Note: the PDK is modified. The flow below ran on ASAP7 with modified .lib files, in which the cells' delays, pin capacitances and power were randomly rescaled. The results are therefore not those of the original ASAP7. The other PDK files (.lef, .gds, wire RC) are unchanged.

==> config.mk <==
export PLATFORM = asap7
export DESIGN_NAME = prog_loader
export DESIGN_NICKNAME = d
export VERILOG_FILES = /design/src/rtl/proc_pkg.sv /design/src/rtl/btn_conditioner.sv /design/src/rtl/prog_loader.sv
export SDC_FILE = /design/constraint.sdc
export NUM_CORES = 1
export LEC_CHECK = 0
export ABC_AREA = 1
export CAP_MARGIN = 10
export CORE_ASPECT_RATIO = 0.7
export CORE_UTILIZATION = 56
export CORNER = TC
export CTS_CLUSTER_SIZE = 16
export DETAILED_ROUTE_END_ITERATION = 8
export DONT_BUFFER_PORTS = 1
export GPL_ROUTABILITY_DRIVEN = 0
export PLACE_DENSITY = 0.77
export SLEW_MARGIN = 10
export SYNTH_ARGS = -nofsm -noshare
export SYNTH_HDL_FRONTEND = slang
export SYNTH_SLANG_ARGS = --single-unit
export TC_NLDM_LIB_FILES = /design/modified/asap7sc7p5t_AO_RVT_TT_nldm_211120.lib /design/modified/asap7sc7p5t_INVBUF_RVT_TT_nldm_220122.lib /design/modified/asap7sc7p5t_OA_RVT_TT_nldm_211120.lib /design/modified/asap7sc7p5t_SIMPLE_RVT_TT_nldm_211120.lib /design/modified/asap7sc7p5t_SEQ_RVT_TT_nldm_220123.lib
==> constraint.sdc <==
# times in ps, capacitances in fF
create_clock -name clk0 -period 165 [get_ports clk0]
set_input_delay 24.75 -clock clk0 [delete_from_list [all_inputs] [get_ports clk0]]
set_output_delay 24.75 -clock clk0 [all_outputs]
set_load 1 [all_outputs]
==> src/rtl/proc_pkg.sv <==
// Shared processor definitions: memory geometry, loader state encoding and
// instruction field layout.
package proc_pkg;

    localparam int unsigned ADDR_W = 4;
    localparam int unsigned WORD_W = 10;

    typedef enum logic [1:0] {
        StRun    = 2'b00,
        StWaitLo = 2'b01,
        StWaitHi = 2'b10,
        StWrite  = 2'b11
    } ld_state_e;

    // Instruction word layout: {selector, alu_op, imm}
    localparam int unsigned SEL_MSB = 9;
    localparam int unsigned SEL_LSB = 8;
    localparam int unsigned ALU_MSB = 7;
    localparam int unsigned ALU_LSB = 4;
    localparam int unsigned IMM_MSB = 3;
    localparam int unsigned IMM_LSB = 0;

    function automatic logic [WORD_W-1:0] make_word(input logic [1:0] sel,
                                                    input logic [7:0] lo);
        return {sel, lo};
    endfunction

endpackage

==> src/rtl/btn_conditioner.sv <==
// Raw push button -> synchronised, debounced level -> single-cycle rising-edge pulse.
// A clean press becomes a pulse DEB_CYCLES+3 cycles later.
module btn_conditioner #(
    parameter int unsigned DEB_CYCLES = 16
) (
    input  logic clk0,
    input  logic rst_n,
    input  logic btn,
    output logic pulse
);

    localparam int unsigned CNT_W = (DEB_CYCLES > 1) ? $clog2(DEB_CYCLES) : 1;
    localparam logic [CNT_W-1:0] CNT_LAST = CNT_W'(DEB_CYCLES - 1);

    logic             sync1_q, sync2_q;
    logic             stable_q, stable_d;
    logic             stable_dly_q;
    logic [CNT_W-1:0] cnt_q, cnt_d;
    logic             pulse_q;

    always_ff @(posedge clk0 or negedge rst_n) begin
        if (!rst_n) begin
            sync1_q      <= 1'b0;
            sync2_q      <= 1'b0;
            stable_q     <= 1'b0;
            stable_dly_q <= 1'b0;
            cnt_q        <= '0;
            pulse_q      <= 1'b0;
        end else begin
            sync1_q      <= btn;
            sync2_q      <= sync1_q;
            stable_q     <= stable_d;
            stable_dly_q <= stable_q;
            cnt_q        <= cnt_d;
            pulse_q      <= stable_q & ~stable_dly_q;
        end
    end

    // The level flips only after DEB_CYCLES consecutive samples disagree with it.
    always_comb begin
        stable_d = stable_q;
        cnt_d    = '0;
        if (sync2_q != stable_q) begin
            if (cnt_q == CNT_LAST) begin
                stable_d = sync2_q;
            end else begin
                cnt_d = cnt_q + 1'b1;
            end
        end
    end

    assign pulse = pulse_q;

endmodule

==> src/rtl/prog_loader.sv <==
// Program memory loader: assembles 10-bit words from two switch bytes and writes
// them at a self-incrementing address while holding the CPU.
module prog_loader
    import proc_pkg::*;
#(
    parameter int unsigned DEB_CYCLES = 16
) (
    input  logic              clk0,
    input  logic              rst_n,
    input  logic [7:0]        sw,
    input  logic              btn_load,
    input  logic              btn_mode,
    output logic              pm_we,
    output logic [ADDR_W-1:0] pm_addr,
    output logic [WORD_W-1:0] pm_wdata,
    output logic              cpu_hold,
    output logic              pc_clear,
    output logic [7:0]        status
);

    localparam logic [ADDR_W-1:0] ADDR_LAST = '1;

    logic load_p, mode_p;

    ld_state_e         state_q, state_d;
    logic [ADDR_W-1:0] addr_q, addr_d;
    logic [7:0]        lo_byte_q, lo_byte_d;
    logic [WORD_W-1:0] wdata_q, wdata_d;
    logic              full_q, full_d;
    logic              was_load_q;

    btn_conditioner #(
        .DEB_CYCLES(DEB_CYCLES)
    ) u_load_btn (
        .clk0 (clk0),
        .rst_n(rst_n),
        .btn  (btn_load),
        .pulse(load_p)
    );

    btn_conditioner #(
        .DEB_CYCLES(DEB_CYCLES)
    ) u_mode_btn (
        .clk0 (clk0),
        .rst_n(rst_n),
        .btn  (btn_mode),
        .pulse(mode_p)
    );

    // State register
    always_ff @(posedge clk0 or negedge rst_n) begin
        if (!rst_n) begin
            state_q <= StRun;
        end else begin
            state_q <= state_d;
        end
    end

    // Next state; mode beats load, and WRITE ignores both.
    always_comb begin
        state_d = state_q;
        unique case (state_q)
            StRun:    if (mode_p) state_d = StWaitLo;
            StWaitLo: if (mode_p) state_d = StRun;
                      else if (load_p) state_d = StWaitHi;
            StWaitHi: if (mode_p) state_d = StRun;
                      else if (load_p) state_d = StWrite;
            StWrite:  state_d = (addr_q == ADDR_LAST) ? StRun : StWaitLo;
            default:  state_d = StRun;
        endcase
    end

    // Datapath registers
    always_ff @(posedge clk0 or negedge rst_n) begin
        if (!rst_n) begin
            addr_q     <= '0;
            lo_byte_q  <= '0;
            wdata_q    <= '0;
            full_q     <= 1'b0;
            was_load_q <= 1'b0;
        end else begin
            addr_q     <= addr_d;
            lo_byte_q  <= lo_byte_d;
            wdata_q    <= wdata_d;
            full_q     <= full_d;
            was_load_q <= (state_q != StRun);
        end
    end

    always_comb begin
        addr_d    = addr_q;
        lo_byte_d = lo_byte_q;
        wdata_d   = wdata_q;
        full_d    = full_q;
        if (state_q == StRun && mode_p) begin
            addr_d = '0;
        end
        if (state_q == StWaitLo && !mode_p && load_p) begin
            lo_byte_d = sw;
        end
        if (state_q == StWaitHi && !mode_p && load_p) begin
            wdata_d = make_word(sw[1:0], lo_byte_q);
        end
        if (state_q == StWrite) begin
            addr_d = addr_q + 1'b1;
            if (addr_q == ADDR_LAST) begin
                full_d = 1'b1;
            end
        end
        if (state_d == StWaitLo && state_q != StWaitLo) begin
            full_d = 1'b0;
        end
    end

    // Outputs decode registered state only, so they are glitch-free per cycle.
    always_comb begin
        cpu_hold = (state_q != StRun);
        pm_we    = (state_q == StWrite);
        pm_addr  = addr_q;
        pm_wdata = wdata_q;
        pc_clear = (state_q == StRun) && was_load_q;
        status   = {state_q, 1'b0, full_q, addr_q};
    end

endmodule

==> asap7_excerpts/config.mk <==
# From asap7/config.mk (excerpt)
# A value set with ?= is a default, which the design's own settings replace.
export DONT_USE_CELLS          = *x1p*_ASAP7* *xp*_ASAP7*
export DONT_USE_CELLS          += SDF* ICG*
export MIN_ROUTING_LAYER       ?= M2
export MIN_CLK_ROUTING_LAYER   ?= M4
export MAX_ROUTING_LAYER       ?= M7
==> asap7_excerpts/tech.lef <==
# From asap7/lef/asap7_tech_1x_201209.lef (excerpt)
LAYER M1
  TYPE ROUTING ;
  DIRECTION VERTICAL ;
  PITCH 0.036 ;
  WIDTH 0.018 ;
END M1
LAYER M2
  TYPE ROUTING ;
  DIRECTION HORIZONTAL ;
  WIDTH 0.018 ;
  PITCH 0.045 0.036 ;
END M2
LAYER M3
  TYPE ROUTING ;
  DIRECTION VERTICAL ;
  PITCH 0.036 ;
  WIDTH 0.018 ;
END M3
LAYER M4
  TYPE ROUTING ;
  DIRECTION HORIZONTAL ;
  PITCH 0.048 ;
  WIDTH 0.024 ;
END M4
LAYER M5
  TYPE ROUTING ;
  DIRECTION VERTICAL ;
  PITCH 0.048 ;
  WIDTH 0.024 ;
END M5
LAYER M6
  TYPE ROUTING ;
  DIRECTION HORIZONTAL ;
  PITCH 0.064 ;
  WIDTH 0.032 ;
END M6
LAYER M7
  TYPE ROUTING ;
  DIRECTION VERTICAL ;
  PITCH 0.064 ;
  WIDTH 0.032 ;
  TYPE ROUTING ;
  DIRECTION VERTICAL ;
END M7
# From asap7/lef/asap7sc7p5t_28_R_1x_220121a.lef (excerpt)
SITE asap7sc7p5t
  CLASS CORE ;
  SIZE 0.054 BY 0.270 ;
END asap7sc7p5t
==> asap7_excerpts/setRC.tcl <==
# From asap7/setRC.tcl (excerpt)
# Resistance in kohm and capacitance in fF, per um of wire. Final timing uses extracted values instead.
set_layer_rc -layer M2 -resistance 4.62311E-02 -capacitance 1.84542E-01
set_layer_rc -layer M3 -resistance 3.63251E-02 -capacitance 1.53955E-01
set_layer_rc -layer M4 -resistance 2.03083E-02 -capacitance 1.89434E-01
set_layer_rc -layer M5 -resistance 1.93005E-02 -capacitance 1.71593E-01
set_layer_rc -layer M6 -resistance 1.18619E-02 -capacitance 1.76146E-01
set_layer_rc -layer M7 -resistance 1.25311E-02 -capacitance 1.47030E-01
set_wire_rc -signal -resistance 3.23151E-02 -capacitance 1.73323E-01
set_wire_rc -clock -resistance 5.13971E-02 -capacitance 1.44549E-01
==> asap7_excerpts/modified/cells.lib <==
/* modified .lib: these are not the original PDK's values */
/* An excerpt, not the whole library; the values are the modified ones that the flow read. It holds,
   for a selection of cell families, the type with the most instances after synthesis of the first
   run. It also covers part of the worst setup path after synthesis of the first run. Some of that
   path's arcs have their delay table, with only the index points near the path's slews and loads.
   Where several tables fit an arc's edges, the slowest sets its delay; tables that set no delay on
   this path are left out. The other tables are samples, cut to their first index points. All files
   have the units and conditions of the first. Everything else is left out. */
/* /design/modified/asap7sc7p5t_AO_RVT_TT_nldm_211120.lib (modified) */
library (asap7sc7p5t_AO_RVT_TT_nldm_211120) {
  delay_model : table_lookup;
  capacitive_load_unit (1,ff);
  leakage_power_unit : "1pW";
  time_unit : "1ps";
  voltage_unit : "1V";
  input_threshold_pct_fall : 50;
  input_threshold_pct_rise : 50;
  nom_voltage : 0.7;
  output_threshold_pct_fall : 50;
  output_threshold_pct_rise : 50;
  slew_lower_threshold_pct_fall : 10;
  slew_lower_threshold_pct_rise : 10;
  slew_upper_threshold_pct_fall : 90;
  slew_upper_threshold_pct_rise : 90;
  lu_table_template (delay_template_7x7_x1) {
    variable_1 : input_net_transition;
    variable_2 : total_output_net_capacitance;
  }
  cell (AO21x1_ASAP7_75t_R) {
    area : 0.08748;
    leakage_power () {
      value : 226.893;
    }
    pin (Y) {
      direction : output;
      function : "(A1 * A2) + (B)";
      max_capacitance : 46.08;
      timing () {
        related_pin : "A1";
        timing_sense : positive_unate;
        timing_type : combinational;
        cell_rise (delay_template_7x7_x1) {
          index_1 ("5, 10, 20");
          index_2 ("0.72, 1.44");
          values ( \
            "16.6602, 19.9302", \
            "17.7672, 21.0356", \
            "19.8007, 23.0725" \
          );
        }
      }
    }
    pin (A1) {
      direction : input;
      capacitance : 0.517103;
      rise_capacitance : 0.517103;
      fall_capacitance : 0.509155;
    }
    pin (A2) {
      direction : input;
      capacitance : 0.530119;
      rise_capacitance : 0.530119;
      fall_capacitance : 0.529737;
    }
    pin (B) {
      direction : input;
      capacitance : 0.530785;
      rise_capacitance : 0.524994;
      fall_capacitance : 0.530785;
    }
  }
}
/* /design/modified/asap7sc7p5t_INVBUF_RVT_TT_nldm_220122.lib (modified) */
library (asap7sc7p5t_INVBUF_RVT_TT_nldm_211120) {
  lu_table_template (delay_template_7x7_x1) {
    variable_1 : input_net_transition;
    variable_2 : total_output_net_capacitance;
  }
  cell (BUFx12f_ASAP7_75t_R) {
    area : 0.26244;
    pin (Y) {
      direction : output;
      function : "A";
      max_capacitance : 368.64;
      timing () {
        related_pin : "A";
        timing_sense : positive_unate;
        timing_type : combinational;
        cell_rise (delay_template_7x7_x1) {
          index_1 ("10, 20, 40");
          index_2 ("5.76, 11.52, 23.04");
          values ( \
            "14.4168, 16.615, 20.4412", \
            "17.1649, 19.3525, 23.1815", \
            "21.3027, 23.547, 27.4535" \
          );
        }
      }
    }
    pin (A) {
      direction : input;
      capacitance : 2.74117;
      rise_capacitance : 2.74117;
      fall_capacitance : 2.73945;
    }
  }
  cell (BUFx2_ASAP7_75t_R) {
    area : 0.0729;
    leakage_power () {
      value : 291.952;
    }
    pin (Y) {
      direction : output;
      function : "A";
      max_capacitance : 92.16;
    }
    pin (A) {
      direction : input;
      capacitance : 0.625106;
      rise_capacitance : 0.625106;
      fall_capacitance : 0.625049;
    }
  }
  cell (INVx1_ASAP7_75t_R) {
    area : 0.04374;
    leakage_power () {
      value : 143.245;
    }
    pin (Y) {
      direction : output;
      function : "!A";
      max_capacitance : 46.08;
      timing () {
        related_pin : "A";
        timing_sense : negative_unate;
        timing_type : combinational;
        cell_rise (delay_template_7x7_x1) {
          index_1 ("5, 10");
          index_2 ("0.72, 1.44");
          values ( \
            "4.3515, 6.19999", \
            "5.4806, 7.31802" \
          );
        }
      }
    }
    pin (A) {
      direction : input;
      capacitance : 0.706718;
      rise_capacitance : 0.706718;
      fall_capacitance : 0.706398;
    }
  }
}
/* /design/modified/asap7sc7p5t_OA_RVT_TT_nldm_211120.lib (modified) */
library (asap7sc7p5t_OA_RVT_TT_nldm_211120) {
  lu_table_template (delay_template_7x7_x1) {
    variable_1 : input_net_transition;
    variable_2 : total_output_net_capacitance;
  }
  power_lut_template (power_template_7x7_x1) {
    variable_1 : input_transition_time;
    variable_2 : total_output_net_capacitance;
  }
  cell (OAI21x1_ASAP7_75t_R) {
    area : 0.11664;
    leakage_power () {
      value : 275.967;
    }
    pin (Y) {
      direction : output;
      function : "(!A1 * !A2) + (!B)";
      max_capacitance : 46.08;
      timing () {
        related_pin : "B";
        timing_sense : negative_unate;
        timing_type : combinational;
        when : "(!A1 * A2)";
        cell_rise (delay_template_7x7_x1) {
          index_1 ("5, 10");
          index_2 ("0.72, 1.44, 2.88");
          values ( \
            "4.00091, 5.01952, 7.0433", \
            "5.16972, 6.27325, 8.25602" \
          );
        }
      }
      internal_power () {
        related_pin : "B";
        when : "(!A1 * A2)";
        rise_power (power_template_7x7_x1) {
          index_1 ("5, 10, 20");
          index_2 ("0.72, 1.44");
          values ( \
            "0.41822, 0.422712", \
            "0.406038, 0.414173", \
            "0.400744, 0.403121" \
          );
        }
      }
    }
    pin (A1) {
      direction : input;
      capacitance : 1.01228;
      rise_capacitance : 1.01228;
      fall_capacitance : 0.998316;
    }
    pin (A2) {
      direction : input;
      capacitance : 0.866772;
      rise_capacitance : 0.866772;
      fall_capacitance : 0.866704;
    }
    pin (B) {
      direction : input;
      capacitance : 1.13813;
      rise_capacitance : 1.13618;
      fall_capacitance : 1.13813;
    }
  }
}
/* /design/modified/asap7sc7p5t_SIMPLE_RVT_TT_nldm_211120.lib (modified) */
library (asap7sc7p5t_SIMPLE_RVT_TT_nldm_211120) {
  lu_table_template (delay_template_7x7_x1) {
    variable_1 : input_net_transition;
    variable_2 : total_output_net_capacitance;
  }
  power_lut_template (power_template_7x7_x1) {
    variable_1 : input_transition_time;
    variable_2 : total_output_net_capacitance;
  }
  cell (AND2x2_ASAP7_75t_R) {
    area : 0.08748;
    leakage_power () {
      value : 247.147;
    }
    pin (Y) {
      direction : output;
      function : "(A * B)";
      max_capacitance : 92.16;
    }
    pin (A) {
      direction : input;
      capacitance : 0.594491;
      rise_capacitance : 0.594491;
      fall_capacitance : 0.578227;
    }
    pin (B) {
      direction : input;
      capacitance : 0.647376;
      rise_capacitance : 0.647011;
      fall_capacitance : 0.647376;
    }
  }
  cell (AND3x4_ASAP7_75t_R) {
    area : 0.20412;
    pin (Y) {
      direction : output;
      function : "(A * B * C)";
      max_capacitance : 184.32;
      timing () {
        related_pin : "B";
        timing_sense : positive_unate;
        timing_type : combinational;
        cell_fall (delay_template_7x7_x1) {
          index_1 ("40, 80");
          index_2 ("2.88, 5.76");
          values ( \
            "21.3698, 23.3055", \
            "28.0031, 30.0507" \
          );
        }
      }
    }
    pin (A) {
      direction : input;
      capacitance : 1.22374;
      rise_capacitance : 1.222;
      fall_capacitance : 1.22374;
    }
    pin (B) {
      direction : input;
      capacitance : 1.172;
      rise_capacitance : 1.172;
      fall_capacitance : 1.12714;
    }
    pin (C) {
      direction : input;
      capacitance : 1.21129;
      rise_capacitance : 1.21129;
      fall_capacitance : 1.16513;
    }
  }
  cell (NAND2x1_ASAP7_75t_R) {
    area : 0.08748;
    leakage_power () {
      value : 195.244;
    }
    pin (Y) {
      direction : output;
      function : "(!A) + (!B)";
      max_capacitance : 46.08;
      internal_power () {
        related_pin : "B";
        rise_power (power_template_7x7_x1) {
          index_1 ("5, 10, 20");
          index_2 ("0.72, 1.44, 2.88");
          values ( \
            "0.133788, 0.13911, 0.14342", \
            "0.128524, 0.132694, 0.137517", \
            "0.123317, 0.12649, 0.131296" \
          );
        }
      }
    }
    pin (A) {
      direction : input;
      capacitance : 0.901067;
      rise_capacitance : 0.901067;
      fall_capacitance : 0.868114;
    }
    pin (B) {
      direction : input;
      capacitance : 0.901201;
      rise_capacitance : 0.899847;
      fall_capacitance : 0.901201;
    }
  }
  cell (NAND2x2_ASAP7_75t_R) {
    area : 0.1458;
    pin (Y) {
      direction : output;
      function : "(!A) + (!B)";
      max_capacitance : 92.16;
      timing () {
        related_pin : "B";
        timing_sense : negative_unate;
        timing_type : combinational;
        cell_fall (delay_template_7x7_x1) {
          index_1 ("5, 10, 20, 40");
          index_2 ("1.44, 2.88");
          values ( \
            "5.08493, 6.70186", \
            "6.29291, 7.95659", \
            "7.87869, 10.0887", \
            "9.91177, 12.9704" \
          );
        }
      }
    }
    pin (A) {
      direction : input;
      capacitance : 1.74907;
      rise_capacitance : 1.74907;
      fall_capacitance : 1.68126;
    }
    pin (B) {
      direction : input;
      capacitance : 1.85596;
      rise_capacitance : 1.85471;
      fall_capacitance : 1.85596;
    }
  }
  cell (NOR2x1_ASAP7_75t_R) {
    area : 0.08748;
    leakage_power () {
      value : 106.682;
    }
    pin (Y) {
      direction : output;
      function : "(!A * !B)";
      max_capacitance : 46.08;
      timing () {
        related_pin : "A";
        timing_sense : negative_unate;
        timing_type : combinational;
        cell_rise (delay_template_7x7_x1) {
          index_1 ("5, 10, 20");
          index_2 ("0.72, 1.44");
          values ( \
            "9.78094, 12.7377", \
            "11.3655, 14.3456", \
            "13.8814, 17.1975" \
          );
        }
      }
    }
    pin (A) {
      direction : input;
      capacitance : 0.981333;
      rise_capacitance : 0.944468;
      fall_capacitance : 0.981333;
    }
    pin (B) {
      direction : input;
      capacitance : 0.996836;
      rise_capacitance : 0.996836;
      fall_capacitance : 0.994416;
    }
  }
  cell (TIEHIx1_ASAP7_75t_R) {
    area : 0.04374;
    leakage_power () {
      value : 1.55199;
    }
    pin (H) {
      direction : output;
      function : "1";
    }
  }
  cell (XOR2x2_ASAP7_75t_R) {
    area : 0.16038;
    leakage_power () {
      value : 619.774;
    }
    pin (Y) {
      direction : output;
      function : "(A * !B) + (!A * B)";
      max_capacitance : 92.16;
      timing () {
        related_pin : "A";
        timing_sense : positive_unate;
        timing_type : combinational;
        when : "!B";
        cell_rise (delay_template_7x7_x1) {
          index_1 ("5, 10, 20");
          index_2 ("1.44, 2.88");
          values ( \
            "12.3186, 14.4077", \
            "12.9637, 15.0514", \
            "14.1598, 16.2378" \
          );
        }
      }
    }
    pin (A) {
      direction : input;
      capacitance : 1.04055;
      rise_capacitance : 0.948236;
      fall_capacitance : 1.04055;
    }
    pin (B) {
      direction : input;
      capacitance : 1.0984;
      rise_capacitance : 1.0984;
      fall_capacitance : 1.0897;
    }
  }
}
/* /design/modified/asap7sc7p5t_SEQ_RVT_TT_nldm_220123.lib (modified) */
library (asap7sc7p5t_SEQ_RVT_TT_nldm_220123) {
  lu_table_template (delay_template_7x7) {
    variable_1 : input_net_transition;
    variable_2 : total_output_net_capacitance;
  }
  power_lut_template (passive_power_template_7x1) {
    variable_1 : input_transition_time;
  }
  cell (DFFASRHQNx1_ASAP7_75t_R) {
    area : 0.37908;
    leakage_power () {
      value : 660.791;
    }
    pin (QN) {
      direction : output;
      function : "IQN";
      max_capacitance : 46.08;
      timing () {
        related_pin : "CLK";
        timing_sense : non_unate;
        timing_type : rising_edge;
        cell_fall (delay_template_7x7) {
          index_1 ("5, 10, 20");
          index_2 ("2.88, 5.76");
          values ( \
            "69.2326, 83.0647", \
            "71.0138, 84.8457", \
            "74.4754, 88.3098" \
          );
        }
      }
    }
    pin (CLK) {
      direction : input;
      capacitance : 0.407351;
      rise_capacitance : 0.407351;
      fall_capacitance : 0.405764;
      internal_power () {
        when : "(!D * !RESETN * !SETN * !QN)";
        rise_power (passive_power_template_7x1) {
          index_1 ("5, 10, 20");
          values ( \
            "0.304396, 0.301083, 0.29552" \
          );
        }
      }
    }
    pin (D) {
      direction : input;
      capacitance : 0.494278;
      rise_capacitance : 0.494278;
      fall_capacitance : 0.491704;
    }
    pin (RESETN) {
      direction : input;
      capacitance : 0.651015;
      rise_capacitance : 0.651015;
      fall_capacitance : 0.648845;
    }
    pin (SETN) {
      direction : input;
      capacitance : 0.949916;
      rise_capacitance : 0.947971;
      fall_capacitance : 0.949916;
    }
    ff (IQN,IQNN) {
      clear : "!SETN";
      clocked_on : "CLK";
      next_state : "!D";
      preset : "!RESETN";
    }
  }
}
# results with the modified .lib
# Cells and area after synthesis of the first run, for the excerpt's cell types
# cell_type count total_area_um2
set synth_cell_usage {}
lappend synth_cell_usage {INVx1 52 2.274}
lappend synth_cell_usage {DFFASRHQNx1 44 16.680}
lappend synth_cell_usage {NAND2x1 32 2.799}
lappend synth_cell_usage {OAI21x1 30 3.499}
lappend synth_cell_usage {AND2x2 8 0.700}
lappend synth_cell_usage {BUFx2 6 0.437}
lappend synth_cell_usage {NAND2x2 4 0.583}
lappend synth_cell_usage {XOR2x2 3 0.481}
lappend synth_cell_usage {NOR2x1 3 0.262}
lappend synth_cell_usage {BUFx12f 1 0.262}
lappend synth_cell_usage {AND3x4 1 0.204}
lappend synth_cell_usage {AO21x1 1 0.087}
lappend synth_cell_usage {TIEHIx1 1 0.044}
lappend synth_cell_usage {{types not in the excerpt (11)} 19 2.056}
lappend synth_cell_usage {total 205 30.370}

# Slew, load and delay along the worst setup path after synthesis of the first run
# Ideal clock, no wire load.
dict set report synth_path_start {
  kind {register -> register}
  launch_clock_arrival_ps 0.0
}
# cell_type arc edge_in_out in_slew_ps load_fF arc_delay_ps t_out_ps
set synth_arcs {}
lappend synth_arcs {DFFASRHQNx1 CLK->QN rise->fall 0.0 5.66 80.8 80.8}
lappend synth_arcs {AND3x4 B->Y fall->fall 57.5 2.37 23.9 104.7}
lappend synth_arcs {NAND2x2 B->Y fall->rise 6.7 8.14 17.4 122.1}
lappend synth_arcs {BUFx12f A->Y rise->rise 33.6 10.64 21.9 144.0}
lappend synth_arcs {NAND2x2 B->Y rise->fall 11.9 1.14 6.2 150.2}
lappend synth_arcs {OAI21x1 B->Y fall->rise 6.5 0.49 4.0 154.2}
dict set report synth_path_end {
  t_arrival_ps 154.2
  t_required_ps 145.7
  slack_ps -8.6
}

# results with the modified .lib
==> run_results.csv, run 1 <==
group,metric,value,unit
outcome,status,"finished, violations left",
outcome,violations,"negative setup slack",
synth,ys_seq_area_frac,0.5492,
timing,relSlewSlack,0.5573,
worst_hold_path,worstHoldPathType,"primary input to flip-flop",
power_and_ir_drop,ir_drop,4.722,mV
routing,dr.first_iter.drc_count,35,
worst_setup_path,endpoint_kind,"primary output",
routing,dr_wl_m4,59,um
power_and_ir_drop,powerDensity,10860,nW/um2
global_route,grt_first_pass_wirelength,859,um
timing,min_period,199.8,ps
final_layout,layout.nets,330,
floorplanning,num_rows,22,
timing,rsz0062_at_grt,"yes",
worst_setup_path,cp-start-kind,"flip-flop",
clock_network,h-tree-depth,2,
power_and_ir_drop,fin_total_pwr,0.4399,mW
timing,finalSetupTns,-350.6,ps
final_layout,drive_above_1_share,0.3354,
timing,slew_viol_final,0,
synth,synth.most_common_cell,"INVx1",
clock_network,root_buffer,"BUFx2",
worst_setup_path,cp_data_arrival_time,175,ps
clock_network,numClockSinks,44,
routing,wl_m2,166,um
worst_setup_path,cp_data_required_time,140,ps
routing,m3_length,267,um
routing,highest_layer,"M5",
synth,synth_top_area_share,0.5492,
place,post-place-ws,-12.03,ps
synth,synth_area,30.37,um2
timing,finClkSkew,4.983,ps
synth,yosys_warnings,1,
floorplanning,die_width,10.80,um
timing,fin_crit_sh,1.211,
global_route,grt_pass1_vias,1871,
final_layout,syn_to_final_growth,33.32,%
routing,drc,0,
synth,synth_commonest_cells,"INVx1 (52), DFFASRHQNx1 (44), NAND2x1 (32)",
routing,post_drt_via_cell_ratio,5.441,
timing,setup_slack,-34.76,ps
final_layout,antenna_cells,0,
timing,finalHoldViolCount,0,
routing,routed_wirelength,514,um
place,dpl.hpwl,332.6,um
timing,hold_slack,7.255,ps
floorplanning,start_util,0.5845,
clock_network,cts_max_path_buffers,2,
routing,ant_nets,0,
clock_network,cts_made_buffers,5,
timing,fmax,5.006,GHz
synth,avgSynthCellArea,0.1481,um2
synth,synth_top_area_cell,"DFFASRHQNx1",
global_route,grt_start_max_net_pins,45,
timing,worst_pin_slew,141.7,ps
timing,setup_violations,35,
power_and_ir_drop,leakage,77.02,nW
floorplanning,die_h,8.161,um
floorplanning,io-pin-count,37,
synth,synthTopCellsByArea,"DFFASRHQNx1 (55%), OAI21x1 (12%), NAND2x1 (9.2%)",
worst_setup_path,path_max_fanout,4,
synth,ys_seq_elements,44,
clock_network,clk_latency,46,ps
synth,synth_cells,205,
worst_setup_path,critPathKind,"flip-flop to primary output",
routing,first_pass_iters,2,
global_route,gr-total-overflow,0,
synth,synth_async_sr_flop_share,1.000,
clock_network,tritoncts,"built",
routing,vias,1975,
final_layout,fill_cells,233,
routing,wl_per_cell,1.416,um
place,port_buffers,0,
job,maxCapViolCount,0,
floorplanning,fp.coreArea,51.96,um2
global_route,grtUsageTotal,0.07800,
synth,ys.flop_type,"DFFASRHQNx1",
synth,yosysUniqueCellTypes,24,
floorplanning,dieArea,88.15,um2
final_layout,final_cells,363,
place,place_inst,304,
clock_network,clkSlewWorstSetupHoldPaths,32,ps
metal layers:
layer / global-route usage / up-vias
M7: 0 / -
M6: 0 / 0
M5: 0.02268 / 0
M4: 0.02873 / 31
M3: 0.1596 / 123
M2: 0.1714 / 1044
M1: - / 777
timing repair:
item                                    CTS  global route
hold buffers                             33             1
endpoints found under the setup margin   34            35
setup buffers                            13             2
gates cloned                              4             0
hold endpoints to repair                 56             1
pin swaps                                20             8
gates resized for setup                  23             1
kinds of logic after synthesis:
group	count (synthesis)	synth area share
buffers and inverters	64	0.1133
AO/OA/AOI/OAI	33	0.1277
XOR/XNOR	4	0.02112
other	2	0.002880
AND/OR/NAND/NOR	58	0.1858
flip-flops	44	0.5492
registers in the layout, summed over array words and instances (netlist names):
| signal | flops |
|---|---|
| pm_wdata | 10 |
| lo_byte_q | 8 |
| pm_addr | 4 |
| u_load_btn.cnt_q | 4 |
| u_mode_btn.cnt_q | 4 |
| state_q | 2 |
| full_q | 1 |
| u_load_btn.pulse | 1 |
| u_load_btn.stable_dly_q | 1 |
| u_load_btn.stable_q | 1 |
| u_load_btn.sync1_q | 1 |
| u_load_btn.sync2_q | 1 |
| u_mode_btn.pulse | 1 |
| u_mode_btn.stable_dly_q | 1 |
| u_mode_btn.stable_q | 1 |
| u_mode_btn.sync1_q | 1 |
| u_mode_btn.sync2_q | 1 |
| was_load_q | 1 |
area by class of cell:
cell class	count	area, um2	share of cell area
Clock buffer	8	0.7582	0.01873
Inverter	55	2.552	0.06302
Multi-Input combinational cell	99	11.10	0.2740
Sequential cell	44	16.68	0.4120
Tap cell	44	1.283	0.03169
Tie cell	45	1.968	0.04861
Timing Repair Buffer	68	6.153	0.1520
report_power, final:
part	switching, mW	internal, mW	total [mW]
combinational	0.0301	0.0176	0.0478
clock	0.0924	0.0556	0.148
sequential	0.00361	0.240	0.244
total	0.126	0.314	0.440
layout by cell type (no fill, tap or decap):
cell type	instances
INVx1	50
DFFASRHQNx1	44
TIEHIx1	44
BUFx2	40
NAND2x1	30
OAI21x1	30
BUFx3	22
BUFx6f	12
NAND2x2	10
AND2x2	8
AND3x1	6
XOR2x2	3
NOR2x1	3
INVx3	2
INVx2	2
AND3x4	2
OAI22x1	2
AND2x4	1
NAND3x1	1
AO21x1	1
INVx5	1
XNOR2x2	1
NAND3x2	1
TIELOx1	1
BUFx10	1
BUFx4f	1
critical path: stages (launching register included):
cell and delay [ps]:
DFFASRHQNx1 63, BUFx3 23, INVx3 6, BUFx6f 13
AND2x4 11, BUFx6f 12
metrics by stage:
step	utilization	cell area [um2]
4_1_cts	0.7775	40.40
5_1_grt	0.7792	40.49
3_5_place_dp	0.6644	34.53
2_1_floorplan	-	32.34
6_report	0.7792	40.49
3_3_place_gp	0.6644	34.53
final timing paths:
| kind | start | end | slack [ps] | cells past startpoint |
|---|---|---|---|---|
| hold reg to reg | u_load_btn.sync1_q | u_load_btn.sync2_q | 44 | 1 |
| max in group asynchronous | rst_n | u_mode_btn.cnt_q[1] | 122 | 2 |
| setup / recovery | state_q[0] | pm_we | -35 | 5 |
| hold / removal | sw[6] | lo_byte_q[6] | 7 | 5 |
| setup reg to reg | state_q[0] | pm_addr[3] | -19 | 9 |
| min in group asynchronous | rst_n | lo_byte_q[7] | 8 | 2 |
(Power assumes the default switching activity.)
==> run 2, diff against run 1 <==
Settings changed: CORE_MARGIN set to 0.5.
# results with the modified .lib
==> run 2 against run 1 <==
  * The run still ends with negative setup slack unresolved
  * Total power shrank 4.4%
  * Core utilization shrank 2.7 points
  * Final area shrank 3.5%
  * Critical path depth is the same
  * Sequential power is essentially flat
  * Combinational power shrank 4%
  * Register-to-register slack is essentially flat
  * First-iteration DRC count shrank 40%
  * Final cell count shrank 1.9%
  * Clock skew shrank 1.3 ps
  * Critical endpoint unchanged
  * Largest cell class unchanged
  * Largest power group unchanged
  * Highest routed layer unchanged
==> run_results.csv, run 2 (same netlist as run 1, synthesis figures left out) <==
group,metric,value,unit
power_and_ir_drop,combPwrFrac,0.109,
worst_setup_path,critPathTopFamily,"flip-flops",
routing,post_drt_via_cell_ratio,5.410,
power_and_ir_drop,fin_total_pwr,0.4206,mW
outcome,violations,"negative setup slack",
worst_setup_path,reg2regPathDepth,9,
routing,first_pass_iters,2,
floorplanning,die_h,7.161,um
routing,drc,0,
global_route,use_m3,0.1703,
floorplanning,num_rows,22,
worst_setup_path,r2r_slack,-18,ps
routing,routed_wirelength,443,um
worst_setup_path,r2r-start,"state_q[1]",
floorplanning,fp.coreArea,51.96,um2
timing,finClkSkew,3.652,ps
final_layout,final_common_cell,"INVx1",
clock_network,cts_made_buffers,5,
worst_hold_path,worstHoldPathType,"primary input to async pin",
timing,relSlewSlack,0.5585,
clock_network,root_buffer,"BUFx2",
worst_setup_path,path_cells,"BUFx3, INVx3, BUFx6f, AND2x4, BUFx6f",
place,port_buffers,0,
power_and_ir_drop,power.switching,0.1191,mW
timing,setup_violations,34,
timing,rsz0062_at_grt,"yes",
routing,wl_per_cell,1.244,um
timing,setup_slack,-28.35,ps
routing,m3_length,217,um
outcome,status,"finished, violations left",
power_and_ir_drop,swShare,0.2831,
worst_setup_path,path_buf_inv,4,
floorplanning,die_width,9.801,um
global_route,grtUsageTotal,0.08695,
timing,min_period,193.4,ps
clock_network,clkSlewWorstSetupHoldPaths,29,ps
final_layout,final_cell_mix,"INVx1 (50), DFFASRHQNx1 (44), TIEHIx1 (44), BUFx2 (39)",
clock_network,numClockSinks,44,
job,maxCapViolCount,0,
worst_setup_path,cp_data_arrival_time,169,ps
worst_setup_path,reg2reg_to,"full_q",
clock_network,h-tree-depth,2,
routing,dr_wl_m4,44,um
worst_setup_path,endpoint_kind,"primary output",
power_and_ir_drop,internal-power,0.3015,mW
worst_setup_path,critPathKind,"flip-flop to primary output",
clock_network,cts_max_path_buffers,2,
global_route,m4_usage,0.03161,
floorplanning,dieArea,70.19,um2
timing,worst_pin_slew,141.3,ps
worst_setup_path,cp_slowest_stage_delay,62,ps
timing,fin_crit_sh,1.172,
final_layout,antenna_cells,0,
worst_setup_path,critPathMostFrequentCell,"BUFx6f",
final_layout,layout.nets,324,
routing,wl_m2,169,um
worst_setup_path,critPathSlowestCell,"DFFASRHQNx1",
routing,vias,1926,
worst_setup_path,cp_data_required_time,140,ps
global_route,gr-total-overflow,0,
floorplanning,start_util,0.5845,
clock_network,clk_latency,45,ps
power_and_ir_drop,powerDensity,10760,nW/um2
floorplanning,io-pin-count,37,
timing,finalHoldViolCount,0,
routing,dr.first_iter.drc_count,21,
timing,slew_viol_final,0,
final_layout,syn_to_final_growth,28.66,%
timing,fmax,5.172,GHz
power_and_ir_drop,ir_drop,5.140,mV
routing,ant_nets,0,
power_and_ir_drop,leakage,69.49,nW
worst_setup_path,cp-start-kind,"flip-flop",
global_route,grt_pass1_vias,1815,
clock_network,tritoncts,"built",
worst_setup_path,path_max_fanout,3,
global_route,grt_start_max_net_pins,45,
global_route,grt_busiest_layer,"M2",
final_layout,drive_above_1_share,0.3173,
power_and_ir_drop,pwr-share-clk,0.310,
timing,hold_slack,7.414,ps
global_route,m2_usage,0.2013,
place,dpl.hpwl,284.9,um
power_and_ir_drop,seqPwrFrac,0.581,
global_route,grt_first_pass_wirelength,774,um
final_layout,largest_reg_flops,10,
-- run 2: routing by layer --
layer	share of wire	up-vias
M3	0.49	108
M2	0.38	1027
M7	0	-
M5	0.025	0
M6	0	0
M4	0.099	26
M1	-	765
-- run 2: metrics by stage --
step,util,cell area [um2],setup WS (ps),setup TNS [ps],instances
after global placement,0.6639,34.50,-6.503,-71.90,303
final,0.7520,39.07,-28.35,-384.7,356
after CTS,0.7458,38.75,-29.28,-255.5,352
after detailed placement,0.6639,34.50,-9.605,-102.2,303
after floorplan,-,32.34,-7.537,-66.68,248
after global routing,0.7520,39.07,-34.96,-552.9,356
-- run 2: cell type report --
class / count / area, um2
Clock buffer: 7 / 0.5978
Fill cell: 251 / 12.89
Inverter: 55 / 2.522
Multi-Input combinational cell: 99 / 10.86
Sequential cell: 44 / 16.68
Tap cell: 44 / 1.283
Tie cell: 45 / 1.968
Timing Repair Buffer: 62 / 5.161
-- run 2: repair_timing --
action                     4_1_cts  5_1_grt
gates cloned                     4        0
hold buffers                    32        2
setup buffers                    6        2
hold endpoints to repair        56        2
resized for setup               10        0
pin swaps                       13        4
setup endpoints to repair       29       35
-- run 2: worst max-delay path by stage --
stage          slack (ps)  cells past startpoint      endpoint  startpoint
6_report              -28                      5         pm_we  state_q[1]
2_1_floorplan          -8                      6  lo_byte_q[5]  state_q[0]
3_3_place_gp           -7                      6  lo_byte_q[7]  state_q[0]
5_1_grt               -35                      5         pm_we  state_q[1]
3_5_place_dp          -10                      6  lo_byte_q[3]  state_q[0]
4_1_cts               -29                      5         pm_we  state_q[0]
-- run 2: worst register-to-register path, delay by kind of cell (launching register included) --
kind	cells	stage delay (ps)
AOI/OAI and AO/OA	1	5
buffers and inverters	6	81
DFF	1	61
and+or+nand+nor	2	19
-- run 2: power by group through the flow --
stage	Clock (mW)	Combinational, mW	Sequential, mW
floorplan	0	0.0230	0.253
global placement	0	0.0268	0.252
detailed placement	0	0.0273	0.252
CTS	0.131	0.0448	0.244
global route	0.139	0.0493	0.244
finish	0.130	0.0460	0.244
==> run 3, diff against run 2 <==
Settings changed: CELL_PAD_IN_SITES_DETAIL_PLACEMENT set to 0, CELL_PAD_IN_SITES_GLOBAL_PLACEMENT set to 1, CORE_UTILIZATION 56 to 45, PLACE_DENSITY 0.77 to not set, PLACE_DENSITY_LB_ADDON set to 0.1, SETUP_SLACK_MARGIN set to 50.0.
# results with the modified .lib
==> run 3 against run 2 <==
  * The run ends with negative hold slack, negative setup slack unresolved
  * Die area up 21%
  * Via count up 4.8%
  * Non-clock buffer count up 14
  * Fmax down 8.2%
  * Register-to-register slack worse by 14 ps
  * Flip-flop and latch count unchanged
  * Final area up 7.0%
  * Clock power up 8%
  * Largest cell class unchanged
==> run_results.csv, run 3 (same netlist as run 1, synthesis figures left out) <==
group,metric,value,unit
outcome,status,"finished, violations left",
outcome,violations,"negative hold slack, negative setup slack",
routing,wl_m2,196,um
floorplanning,num_rows,25,
floorplanning,die_width,10.82,um
clock_network,clkSlewWorstSetupHoldPaths,33,ps
routing,wl_per_cell,1.244,um
final_layout,final_common_cell,"INVx1",
timing,slew_viol_final,0,
timing,relSlewSlack,0.4857,
worst_setup_path,reg2regPathDepth,8,
clock_network,cts_made_buffers,5,
power_and_ir_drop,leakage,82.00,nW
final_layout,layout.nets,338,
clock_network,h-tree-depth,2,
worst_setup_path,cp-start-kind,"flip-flop",
global_route,grtUsageTotal,0.07578,
clock_network,root_buffer,"BUFx2",
timing,rsz0062_at_grt,"yes",
routing,routed_wirelength,469,um
routing,ant_nets,0,
clock_network,tritoncts,"built",
floorplanning,dieArea,85.18,um2
timing,fin_crit_sh,1.276,
final_layout,antenna_cells,0,
worst_setup_path,path_max_fanout,3,
timing,min_period,210.6,ps
global_route,gr-total-overflow,0,
power_and_ir_drop,powerDensity,10500,nW/um2
final_layout,drive_above_1_share,0.3731,
floorplanning,fp.coreArea,65.97,um2
routing,first_pass_iters,2,
worst_setup_path,r2r-start,"state_q[0]",
job,maxCapViolCount,0,
worst_hold_path,worstHoldPathType,"primary input to async pin",
timing,fmax,4.749,GHz
floorplanning,start_util,0.4603,
clock_network,cts_max_path_buffers,2,
worst_setup_path,r2r_slack,-31,ps
timing,setup_violations,26,
timing,finalHoldViolCount,1,
final_layout,syn_to_final_growth,37.69,%
timing,finClkSkew,4.651,ps
routing,post_drt_via_cell_ratio,5.355,
global_route,grt_start_max_net_pins,45,
final_layout,fin_util,0.6338,
clock_network,numClockSinks,44,
routing,highest_layer,"M5",
place,dpl.hpwl,293.7,um
timing,hold_slack,-0.6558,ps
clock_network,clk_latency,46,ps
routing,m3_length,216,um
worst_setup_path,cp_data_arrival_time,186,ps
place,port_buffers,0,
final_layout,largest_reg_flops,10,
routing,dr_wl_m4,41,um
timing,finalSetupTns,-604.7,ps
floorplanning,io-pin-count,37,
routing,dr.first_iter.drc_count,52,
timing,worst_pin_slew,164.6,ps
worst_setup_path,critPathKind,"flip-flop to primary output",
routing,drc,0,
routing,vias,2019,
global_route,grt_first_pass_wirelength,787,um
timing,setup_slack,-45.58,ps
worst_setup_path,reg2reg_to,"lo_byte_q[2]",
power_and_ir_drop,ir_drop,3.426,mV
worst_setup_path,endpoint_kind,"primary output",
floorplanning,die_h,7.873,um
global_route,grt_pass1_vias,1826,
final_layout,final_cell_mix,"INVx1 (48), DFFASRHQNx1 (44), TIEHIx1 (44), BUFx2 (39), OAI21x1 (30)",
worst_setup_path,cp_data_required_time,140,ps
-- run 3: cell type report --
| type | instances | area, um2 |
|---|---|---|
| clock inverters | 1 | 0.08748 |
| fillers | 381 | 24.16 |
| tie cells | 45 | 1.968 |
| well taps | 50 | 1.458 |
| multi-input cells | 99 | 11.50 |
| repair buffers | 76 | 6.911 |
| inverters | 55 | 2.610 |
| clock buffers | 7 | 0.5978 |
| flip-flops and latches | 44 | 16.68 |
-- run 3: how the worst max path moves through the flow --
stage | start | end | cells past startpoint
final | state_q[1] | pc_clear | 6
after CTS | state_q[1] | pc_clear | 6
after global routing | state_q[1] | pc_clear | 6
after global placement | state_q[1] | pm_wdata[2] | 6
after floorplan | state_q[1] | lo_byte_q[5] | 5
after detailed placement | state_q[1] | pm_wdata[5] | 6
-- run 3: repair_timing --
item | 4_1_cts | 5_1_grt
hold buffers | 34 | 0
gates cloned | 4 | 0
setup buffers | 15 | 4
endpoints found under the hold margin | 56 | 0
resized for setup | 33 | 5
setup endpoints to repair | 62 | 64
pin swaps | 27 | 14
-- run 3: critical path: stages, from the launching register on --
cell and delay [ps]:
DFFASRHQNx1 64, BUFx3 23, BUFx6f 16, AND2x4 10, BUFx6f 13, INVx4 5, NOR2x2 8
-- run 3: layer usage --
metal  track usage  up-vias
M1               -      794
M2          0.1835     1094
M3          0.1422      101
M4         0.02749       30
M5         0.01832        0
M6               0        0
M7               0        -
-- run 3: power breakdown --
part	leakage, nW	internal, mW	total, mW	switching, mW
Sequential	16.3	0.240	0.244	0.00363
Combinational	64.1	0.0223	0.0546	0.0323
Clock	1.60	0.0423	0.141	0.0982
-- run 3: stage by stage --
step / power [mW] / instance area (um2) / cells / setup WS, ps
2_1_floorplan: 0.2760 / 32.50 / 248 / -7.516
3_3_place_gp: 0.2795 / 34.98 / 312 / -6.665
3_5_place_dp: 0.2799 / 34.98 / 312 / -6.998
4_1_cts: 0.4388 / 41.19 / 373 / -47.11
5_1_grt: 0.4538 / 41.82 / 377 / -54.12
6_report: 0.4390 / 41.82 / 377 / -45.58
